$ cat config.mk
export PLATFORM = ihp-sg13g2
export DESIGN_NAME = matrix_scan_driver
export DESIGN_NICKNAME = d
export VERILOG_FILES = /design/src/rtl/matrix_scan_driver.sv
export SDC_FILE = /design/constraint.sdc
export NUM_CORES = 1
export LEC_CHECK = 0
export BUFFER_PORTS_ARGS = -buffer_cell sg13g2_buf_2
export CORE_UTILIZATION = 58
export DETAILED_ROUTE_END_ITERATION = 10
export PLACE_DENSITY = 0.87
export SKIP_LAST_GASP = 1
export SYNTH_ARGS = -nofsm -noshare
export SYNTH_HDL_FRONTEND = slang
export SYNTH_SLANG_ARGS = --single-unit
$ cat constraint.sdc
create_clock -name clk -period 1.2 [get_ports clk]
set_clock_uncertainty 0.05 [all_clocks]
set_input_delay 0.12 -clock clk [delete_from_list [all_inputs] [get_ports clk]]
set_output_delay 0.12 -clock clk [all_outputs]
set_load 0.005 [all_outputs]
$ cat src/rtl/matrix_scan_driver.sv
// Double-buffered row-multiplexed LED matrix driver: shows one row at a time with an
// optional blanking gap, and swaps in a new frame only at frame boundaries.
module matrix_scan_driver #(
    parameter int ROW   = 4,
    parameter int COL   = 4,
    parameter int DWELL = 4,
    parameter int BLANK = 1
) (
    input  logic                 clk,
    input  logic                 reset,
    input  logic                 enable,
    input  logic [ROW*COL-1:0]   frame_in,
    input  logic                 frame_valid,
    output logic [ROW-1:0]       row_sel,
    output logic [COL-1:0]       col_out,
    output logic                 frame_done
);

    localparam int CNT_MAX = (DWELL > BLANK) ? ((DWELL > 2) ? DWELL : 2)
                                             : ((BLANK > 2) ? BLANK : 2);
    localparam int CW = $clog2(CNT_MAX);
    localparam int RW = (ROW > 1) ? $clog2(ROW) : 1;

    localparam logic [CW-1:0] DWELL_LAST = CW'(DWELL - 1);
    localparam logic [CW-1:0] BLANK_LAST = CW'((BLANK > 0) ? BLANK - 1 : 0);
    localparam logic [RW-1:0] ROW_LAST   = RW'(ROW - 1);

    typedef enum logic {
        S_BLANK,
        S_SHOW
    } state_t;

    localparam state_t S_START = (BLANK == 0) ? S_SHOW : S_BLANK;

    // The state registers describe the cycle currently on the outputs; the output
    // registers are loaded with the image of the next state.
    state_t               state, state_n;
    logic [RW-1:0]        row_idx, row_n;
    logic [CW-1:0]        phase, phase_n;
    logic [ROW*COL-1:0]   active, active_n;
    logic [ROW*COL-1:0]   pending;
    logic                 pend_flag;
    logic                 swap;
    logic [ROW-1:0]       row_sel_n;
    logic [COL-1:0]       col_n;
    logic                 done_n;

    always_ff @(posedge clk) begin
        if (reset) begin
            state   <= S_START;
            row_idx <= '0;
            phase   <= '0;
        end else begin
            state   <= state_n;
            row_idx <= row_n;
            phase   <= phase_n;
        end
    end

    always_comb begin
        state_n = state;
        row_n   = row_idx;
        phase_n = phase;
        if (enable) begin
            case (state)
                S_BLANK: begin
                    if (phase == BLANK_LAST) begin
                        state_n = S_SHOW;
                        phase_n = '0;
                    end else begin
                        phase_n = phase + 1'b1;
                    end
                end
                S_SHOW: begin
                    if (phase == DWELL_LAST) begin
                        phase_n = '0;
                        row_n   = (row_idx == ROW_LAST) ? '0 : row_idx + 1'b1;
                        state_n = (BLANK == 0) ? S_SHOW : S_BLANK;
                    end else begin
                        phase_n = phase + 1'b1;
                    end
                end
                default: begin
                    state_n = S_START;
                    row_n   = '0;
                    phase_n = '0;
                end
            endcase
        end
    end

    // Leaving the final lit cycle of the last row is the only point a new frame may enter.
    always_comb begin
        swap = enable && (state == S_SHOW) && (phase == DWELL_LAST) && (row_idx == ROW_LAST);
        active_n = active;
        if (swap) begin
            if (frame_valid) begin
                active_n = frame_in;
            end else if (pend_flag) begin
                active_n = pending;
            end
        end
    end

    always_ff @(posedge clk) begin
        if (reset) begin
            active    <= '0;
            pending   <= '0;
            pend_flag <= 1'b0;
        end else begin
            active <= active_n;
            if (swap) begin
                pend_flag <= 1'b0;
            end else if (frame_valid) begin
                pending   <= frame_in;
                pend_flag <= 1'b1;
            end
        end
    end

    always_comb begin
        row_sel_n = '0;
        col_n     = '0;
        done_n    = 1'b0;
        if (enable && (state_n == S_SHOW)) begin
            for (int r = 0; r < ROW; r++) begin
                if (row_n == RW'(r)) begin
                    row_sel_n[r] = 1'b1;
                    col_n        = active_n[r*COL +: COL];
                end
            end
            done_n = (row_n == ROW_LAST) && (phase_n == DWELL_LAST);
        end
    end

    always_ff @(posedge clk) begin
        if (reset) begin
            row_sel    <= '0;
            col_out    <= '0;
            frame_done <= 1'b0;
        end else begin
            row_sel    <= row_sel_n;
            col_out    <= col_n;
            frame_done <= done_n;
        end
    end

endmodule

$ cat ihp-sg13g2_excerpts/config.mk
# Excerpt of ihp-sg13g2/config.mk
# A value set with ?= is a default, which the design's own settings replace.
export DONT_USE_CELLS += \
sg13g2_lgcp_1 \
sg13g2_sighold \
sg13g2_slgcp_1 \
sg13g2_dfrbp_2
export IO_PLACER_V ?= Metal2
export IO_PLACER_H ?= Metal3
export MIN_ROUTING_LAYER    ?= Metal2
export MAX_ROUTING_LAYER    ?= Metal5
$ cat ihp-sg13g2_excerpts/tech.lef
# Excerpt of ihp-sg13g2/lef/sg13g2_tech.lef
LAYER Metal1
  TYPE ROUTING ;
  DIRECTION HORIZONTAL ;
  PITCH 0.42 ;
  WIDTH 0.16 ;
END Metal1
LAYER Metal2
  TYPE ROUTING ;
  DIRECTION VERTICAL ;
  PITCH 0.48 ;
  WIDTH 0.20 ;
END Metal2
LAYER Metal3
  TYPE ROUTING ;
  DIRECTION HORIZONTAL ;
  PITCH 0.42 ;
  WIDTH 0.20 ;
END Metal3
LAYER Metal4
  TYPE ROUTING ;
  DIRECTION VERTICAL ;
  PITCH 0.48 ;
  WIDTH 0.20 ;
END Metal4
LAYER Metal5
  TYPE ROUTING ;
  DIRECTION HORIZONTAL ;
  PITCH 0.42 ;
  WIDTH 0.20 ;
END Metal5
# Excerpt of ihp-sg13g2/lef/sg13g2_stdcell.lef
SITE CoreSite
  CLASS CORE ;
  SIZE 0.48 BY 3.78 ;
END CoreSite
$ cat ihp-sg13g2_excerpts/setRC.tcl
# Excerpt of ihp-sg13g2/setRC.tcl
# Resistance in kohm and capacitance in pF, per um of wire. Final timing uses extracted values instead.
set_layer_rc -layer Metal2 -resistance 2.53519E-03 -capacitance 1.69121E-04
set_layer_rc -layer Metal3 -resistance 1.54329E-03 -capacitance 1.82832E-04
set_layer_rc -layer Metal4 -resistance 6.31424E-04 -capacitance 1.66454E-04
set_layer_rc -layer Metal5 -resistance 6.84051E-04 -capacitance 8.57431E-05
set_wire_rc -signal -resistance 2.07259E-03 -capacitance 1.73072E-04
set_wire_rc -clock -resistance 2.48603E-03 -capacitance 1.44812E-04
$ cat ihp-sg13g2_excerpts/cells.lib
/* Parts of the Liberty data used for synthesis and timing (excerpt, values as in the source). It
   holds, for a selection of cell families, the type with the most total area after synthesis. It
   also covers part of the worst setup path after layout. Some of that path's arcs have their delay
   table, with only the index points near the path's slews and loads. Of an arc's conditions, only
   those that set its delay on the path are kept. Other cells, attributes and tables are omitted. */
/* ihp-sg13g2/lib/sg13g2_stdcell_typ_1p20V_25C.lib */
library (sg13g2_stdcell_typ_1p20V_25C) {
  delay_model : table_lookup;
  capacitive_load_unit (1,pf);
  leakage_power_unit : "1pW";
  time_unit : "1ns";
  voltage_unit : "1V";
  input_threshold_pct_fall : 50;
  input_threshold_pct_rise : 50;
  nom_temperature : 25;
  nom_voltage : 1.2;
  output_threshold_pct_fall : 50;
  output_threshold_pct_rise : 50;
  slew_lower_threshold_pct_fall : 20;
  slew_lower_threshold_pct_rise : 20;
  slew_upper_threshold_pct_fall : 80;
  slew_upper_threshold_pct_rise : 80;
  operating_conditions (sg13g2_stdcell_typ_1p20V_25C) {
    process : 1;
    temperature : 25;
    voltage : 1.2;
  }
  lu_table_template (TIMING_DELAY_7x7ds1) {
    variable_1 : input_net_transition;
    variable_2 : total_output_net_capacitance;
  }
  cell (sg13g2_a21oi_1) {
    area : 9.072;
    cell_leakage_power : 114.477;
    pin (Y) {
      direction : "output";
      function : "!((A1*A2)+B1)";
    }
    pin (A1) {
      direction : "input";
      capacitance : 0.00301392;
    }
    pin (A2) {
      direction : "input";
      capacitance : 0.00304949;
    }
    pin (B1) {
      direction : "input";
      capacitance : 0.00287829;
    }
  }
  cell (sg13g2_a22oi_1) {
    area : 10.8486;
    pin (Y) {
      direction : "output";
      function : "!((A1*A2)+(B1*B2))";
      timing () {
        related_pin : "B2";
        timing_sense : negative_unate;
        timing_type : combinational;
        when : "(A1 * !A2)";
        cell_rise (TIMING_DELAY_7x7ds1) {
          index_1 ("0.0186, 0.0966");
          index_2 ("0.001, 0.0234");
          values ( \
            "0.0488768, 0.181292", \
            "0.0767183, 0.216653" \
          );
        }
      }
    }
    pin (A1) {
      direction : "input";
      capacitance : 0.00310361;
    }
    pin (A2) {
      direction : "input";
      capacitance : 0.00309569;
    }
    pin (B1) {
      direction : "input";
      capacitance : 0.00303787;
    }
    pin (B2) {
      direction : "input";
      capacitance : 0.00301539;
    }
  }
  cell (sg13g2_buf_8) {
    area : 23.5872;
    pin (X) {
      direction : "output";
      function : "A";
      timing () {
        related_pin : "A";
        timing_sense : positive_unate;
        timing_type : combinational;
        cell_fall (TIMING_DELAY_7x7ds1) {
          index_1 ("0.0186, 0.0966, 0.174");
          index_2 ("0.001, 0.1872");
          values ( \
            "0.0630408, 0.128584", \
            "0.100198, 0.166951", \
            "0.124937, 0.193854" \
          );
        }
      }
    }
    pin (A) {
      direction : "input";
      capacitance : 0.00856578;
    }
  }
  cell (sg13g2_dfrbpq_1) {
    area : 48.9888;
    cell_leakage_power : 510.516;
    pin (Q) {
      direction : "output";
      function : "IQ";
    }
    pin (CLK) {
      direction : "input";
      capacitance : 0.00276968;
    }
    pin (D) {
      direction : "input";
      capacitance : 0.00141962;
    }
    pin (RESET_B) {
      direction : "input";
      capacitance : 0.00508666;
    }
    ff (IQ,IQN) {
      clear : "RESET_B'";
      clocked_on : "CLK";
      next_state : "D";
    }
  }
  cell (sg13g2_dfrbpq_2) {
    area : 50.8032;
    pin (Q) {
      direction : "output";
      function : "IQ";
      timing () {
        related_pin : "CLK";
        timing_sense : non_unate;
        timing_type : rising_edge;
        cell_rise (TIMING_DELAY_7x7ds1) {
          index_1 ("0.0186, 0.0966");
          index_2 ("0.001, 0.0468");
          values ( \
            "0.167479, 0.239245", \
            "0.205028, 0.276785" \
          );
        }
      }
    }
    pin (CLK) {
      direction : "input";
      capacitance : 0.00277906;
    }
    pin (D) {
      direction : "input";
      capacitance : 0.00142328;
    }
    pin (RESET_B) {
      direction : "input";
      capacitance : 0.00513072;
    }
    ff (IQ,IQN) {
      clear : "RESET_B'";
      clocked_on : "CLK";
      next_state : "D";
    }
  }
  cell (sg13g2_nand2_1) {
    area : 7.2576;
    cell_leakage_power : 81.2456;
    pin (Y) {
      direction : "output";
      function : "!(A*B)";
    }
    pin (A) {
      direction : "input";
      capacitance : 0.00288593;
    }
    pin (B) {
      direction : "input";
      capacitance : 0.00297812;
    }
  }
  cell (sg13g2_nand3_1) {
    area : 9.072;
    pin (Y) {
      direction : "output";
      function : "!(A*B*C)";
      timing () {
        related_pin : "A";
        timing_sense : negative_unate;
        timing_type : combinational;
        cell_fall (TIMING_DELAY_7x7ds1) {
          index_1 ("0.0966, 0.174");
          index_2 ("0.001, 0.0234");
          values ( \
            "0.0694206, 0.217081", \
            "0.0856332, 0.252329" \
          );
        }
      }
    }
    pin (A) {
      direction : "input";
      capacitance : 0.00287977;
    }
    pin (B) {
      direction : "input";
      capacitance : 0.00300949;
    }
    pin (C) {
      direction : "input";
      capacitance : 0.00297917;
    }
  }
  cell (sg13g2_nand4_1) {
    area : 10.8864;
    pin (Y) {
      direction : "output";
      function : "!(A*B*C*D)";
      timing () {
        related_pin : "D";
        timing_sense : negative_unate;
        timing_type : combinational;
        cell_fall (TIMING_DELAY_7x7ds1) {
          index_1 ("0.0186, 0.0966");
          index_2 ("0.001, 0.0234");
          values ( \
            "0.0829563, 0.26089", \
            "0.108794, 0.289985" \
          );
        }
      }
    }
    pin (A) {
      direction : "input";
      capacitance : 0.00287103;
    }
    pin (B) {
      direction : "input";
      capacitance : 0.00301034;
    }
    pin (C) {
      direction : "input";
      capacitance : 0.00302907;
    }
    pin (D) {
      direction : "input";
      capacitance : 0.00299934;
    }
  }
  cell (sg13g2_or2_2) {
    area : 10.8864;
    pin (X) {
      direction : "output";
      function : "(A+B)";
      timing () {
        related_pin : "B";
        timing_sense : positive_unate;
        timing_type : combinational;
        cell_fall (TIMING_DELAY_7x7ds1) {
          index_1 ("0.0186, 0.0966, 0.174");
          index_2 ("0.001, 0.0468");
          values ( \
            "0.114227, 0.192783", \
            "0.148559, 0.22736", \
            "0.176515, 0.256731" \
          );
        }
      }
    }
    pin (A) {
      direction : "input";
      capacitance : 0.00245609;
    }
    pin (B) {
      direction : "input";
      capacitance : 0.00228363;
    }
  }
}
### Cells and area after synthesis, for the excerpt's cell types

Instances and area:

| library cell | number | area of all instances (sq um) |
|---|---|---|
| dfrbpq_1 | 47 | 2,302.5 |
| nand2_1 | 42 | 304.8 |
| a21oi_1 | 29 | 263.1 |
| nand3_1 | 14 | 127.0 |
| a22oi_1 | 7 | 75.9 |
| nand4_1 | 2 | 21.8 |
| types not in the excerpt (24) | 154 | 1,467.8 |
| total | 295 | 4,563.0 |

### Slew, load and delay along the final worst setup path

Loads are pin plus wire capacitance. Wire resistance can move a delay away from a plain table lookup.

| launch | value |
|---|---|
| kind | register -> register |
| launch clock arrival | 0.2257 ns |

Arc by arc:

| library cell | pins | transitions | wire delay to the input (ns) | input slew (ns) | fanout | load (pF) | cell delay (ns) |
|---|---|---|---|---|---|---|---|
| dfrbpq_2 | CLK to Q | rise to rise | 0.0000 | 0.0428 | 4 | 0.0182 | 0.2060 |
| nand4_1 | D to Y | rise to fall | 0.0003 | 0.0496 | 1 | 0.0073 | 0.1437 |
| buf_4 | A to X | fall to fall | 0.0001 | 0.1159 | 7 | 0.0379 | 0.1320 |
| or2_2 | B to X | fall to fall | 0.0004 | 0.0447 | 6 | 0.0365 | 0.1863 |
| buf_8 | A to X | fall to fall | 0.0005 | 0.0857 | 5 | 0.0214 | 0.1023 |
| a22oi_1 | B2 to Y | fall to rise | 0.0003 | 0.0255 | 2 | 0.0083 | 0.0945 |
| nand3_1 | A to Y | rise to fall | 0.0001 | 0.1055 | 1 | 0.0039 | 0.0905 |
| nand3_1 | B to Y | fall to rise | 0.0000 | 0.0694 | 1 | 0.0040 | 0.0572 |

| at the end point | value |
|---|---|
| arrival time | 1.2397 ns |
| required time | 1.2559 ns |
| slack | 0.0162 ns |

==> impl_metrics.tcl <==
set metrics [dict create \
    nNetsFinal 435 \
    hpwl_um 6740 \
    gp_congestion 0.467 \
    tightest_slew_ns 0.230 \
    clk_pin_slew_ns 0.05 \
    rsz0062_at_grt "true" \
    synthFlopType "dfrbpq_1" \
    nFillCells 352 \
    worstSetupStartpointType "flop" \
    avgSynthCellArea_um2 15.5 \
    io_pins 29 \
    finalCritPeriodShare_pct 98.7 \
    multi_input_area_um2 2140 \
    syn_to_final_growth_pct 28.0 \
    floorplan.rows 23 \
    htreeDepth 3 \
    fmax_mhz 845 \
    grt.total_usage_pct 7.90 \
    grt_max_degree 9 \
    p_sw_uw 480 \
    ff_latch_area_um2 2300 \
    worstPathRequired_ns 1.26 \
    clock_latency_ns 0.23 \
    via_count 2401 \
    yosysWarnings 1 \
    cts_buffers 9 \
    endpoint_kind "flop" \
    vias_per_cell 5.80 \
    numPortBuffers 28 \
    clock-sinks 47 \
    fin_util_pct 76.1 \
    syn_area_um2 4560 \
    drc_errors 0 \
    fp.dieW_um 124 \
    cts_max_path_buffers 2 \
    swShare_pct 16.0 \
    fin_crit_ns 1.18 \
    die_height_um 124 \
    internal_power_uw 2520 \
    fin_ws_ns 0.0162 \
    synth_area_leaders "dfrbpq_1 (50%), nand2_1 (6.7%), a21oi_1 (5.8%)" \
    crit_arrival_ns 1.24 \
    grt_overflow 0 \
    antenna_found_initial 0 \
    drv_slew 0 \
    cts_root_buf "buf_4" \
    cts_tree "built" \
    hold_viol 0 \
    clkPwrFrac_pct 20.3 \
    p_per_area_nw_per_um2 514 \
    drv_fanout 0 \
    yosysUniqueCellTypes 30 \
    drt_iter0_markers 164 \
    die_area_um2 15300 \
    postRouteWirelength_um 8960 \
    slew_headroom_pct 90.8 \
    cp_max_fo 7 \
    vdd_drop_max_uv 4620 \
    yosys-top-cells-count "dfrbpq_1 (47), nand2_1 (42), a21oi_1 (29), o21ai_1 (25), inv_1 (20)" \
    initial_core_util_pct 59.4 \
    first_pass_iters 4 \
    leakagePower_uw 0.144 \
    antenna_cells 0 \
    grt_pass1_vias 2320 \
    final_antenna_net_count 0 \
    yosysMostFrequentCell "dfrbpq_1" \
    p_total_uw 3000 \
    ys_ff_latch 47 \
    core-area_um2 7680 \
    synth_area_leader_cell "dfrbpq_1" \
    synthCells 295 \
    yosysTopAreaCellShare_pct 50.5 \
    preCtsSetupSlack_ns -0.0230 \
    seq_area_frac_synth_pct 50.5 \
    outcome "complete, no violations" \
    tap_cells 0 \
    final-setup-viol-count 0 \
    maxCapViolCount 0 \
    grt_pass1_wl_um 13900 \
    pwr-share-comb_pct 7.4 \
    drive_gt1_share_pct 20.0 \
    wl_per_cell_um 21.6 \
    critical_path_class "reg2reg" \
    pwr-share-seq_pct 72.4 \
    min_path_type "in2reg" \
]
-- flip-flops by register name, indices dropped and copies added (netlist names) --
name and cells:
active 16, pending 16, col_out 4, row_sel 4, phase 2, row_idx 2, frame_done 1, pend_flag 1
state 1
-- cells in the final DEF, fill, tap and decap left out, drive strengths merged, types with 12 or more instances in the layout --
| cell type | count |
|---|---|
| nand3 | 14 |
| inv | 22 |
| dfrbpq | 47 |
| a21oi | 29 |
| o21ai | 25 |
| nor3 | 14 |
| nand2 | 43 |
| nor2 | 17 |
| tiehi | 47 |
| nand3b | 12 |
| buf | 87 |
-- what timing repair did --
item	4_1_cts	5_1_grt
setup buffers	1	10
gates resized for setup	3	37
pin swaps	1	16
hold buffers	0	3
hold endpoints to repair	0	3
endpoints found under the setup margin	13	26
-- kinds of logic (layout without fill, tap and decap cells) --
family	Yosys count	after routing	synth area share, %
flip-flops	47	47	50.5
buffers and inverters	39	112	6.00
AND/OR/NAND/NOR	138	138	27.9
multiplexers	3	3	1.19
AO/OA/AOI/OAI	64	64	13.4
other	1	47	0.159
XOR/XNOR	3	3	0.954
-- power groups by stage --
stage / registers [µW] / logic [µW] / clock network (µW)
final: 2170 / 221 / 610
after global routing: 2170 / 245 / 692
after CTS: 2170 / 187 / 625
after detailed placement: 2200 / 186 / 0
after global placement: 2200 / 179 / 0
after floorplan: 2190 / 113 / 0
-- worst max-delay path, cell delays in order, from the launching register on --
cell	delay, ns
dfrbpq_2	0.21
nand4_1	0.14
buf_4	0.13
or2_2	0.19
buf_8	0.10
a22oi_1	0.09
nand3_1	0.09
nand3_1	0.06
-- stage by stage --
stage	instance area [µm²]	setup TNS [ns]	hold slack, ns	cells
floorplan	4900	0	0.176	341
global placement	5340	0	0.233	390
detailed placement	5340	-0.108	0.238	390
CTS	5490	-0.00126	0.0120	401
global route	5840	-0.661	0.00528	414
finish	5840	0	0.0176	414
-- worst paths after layout --
kind	from	to	slack (ns)	cells after the start
worst max register to register	state$_SDFF_PP0_	col_out[1]$_SDFF_PP0_	0.02	7
worst max-delay path	state$_SDFF_PP0_	col_out[1]$_SDFF_PP0_	0.02	7
worst min-delay path	frame_in[9]	pending[9]$_SDFFE_PP0P_	0.02	3
worst min register to register	pending[9]$_SDFFE_PP0P_	pending[9]$_SDFFE_PP0P_	0.25	2
-- layer usage --
layer | track usage, % | up-vias | routed length [µm]
Metal1 | - | 1250 | -
Metal2 | 22.0 | 1044 | 4830
Metal3 | 11.1 | 107 | 3620
Metal4 | 0 | 0 | 511
Metal5 | 0 | - | 0
-- area by class of cell --
| type | instances | area share (%) |
|---|---|---|
| inverters | 21 | 2.05 |
| flip-flops and latches | 47 | 39.5 |
| clock buffers | 9 | 2.24 |
| clock inverters | 1 | 0.0932 |
| tie cells | 47 | 5.84 |
| multi-input cells | 208 | 36.6 |
| repair buffers | 81 | 13.7 |
(Power assumes the default switching activity.)
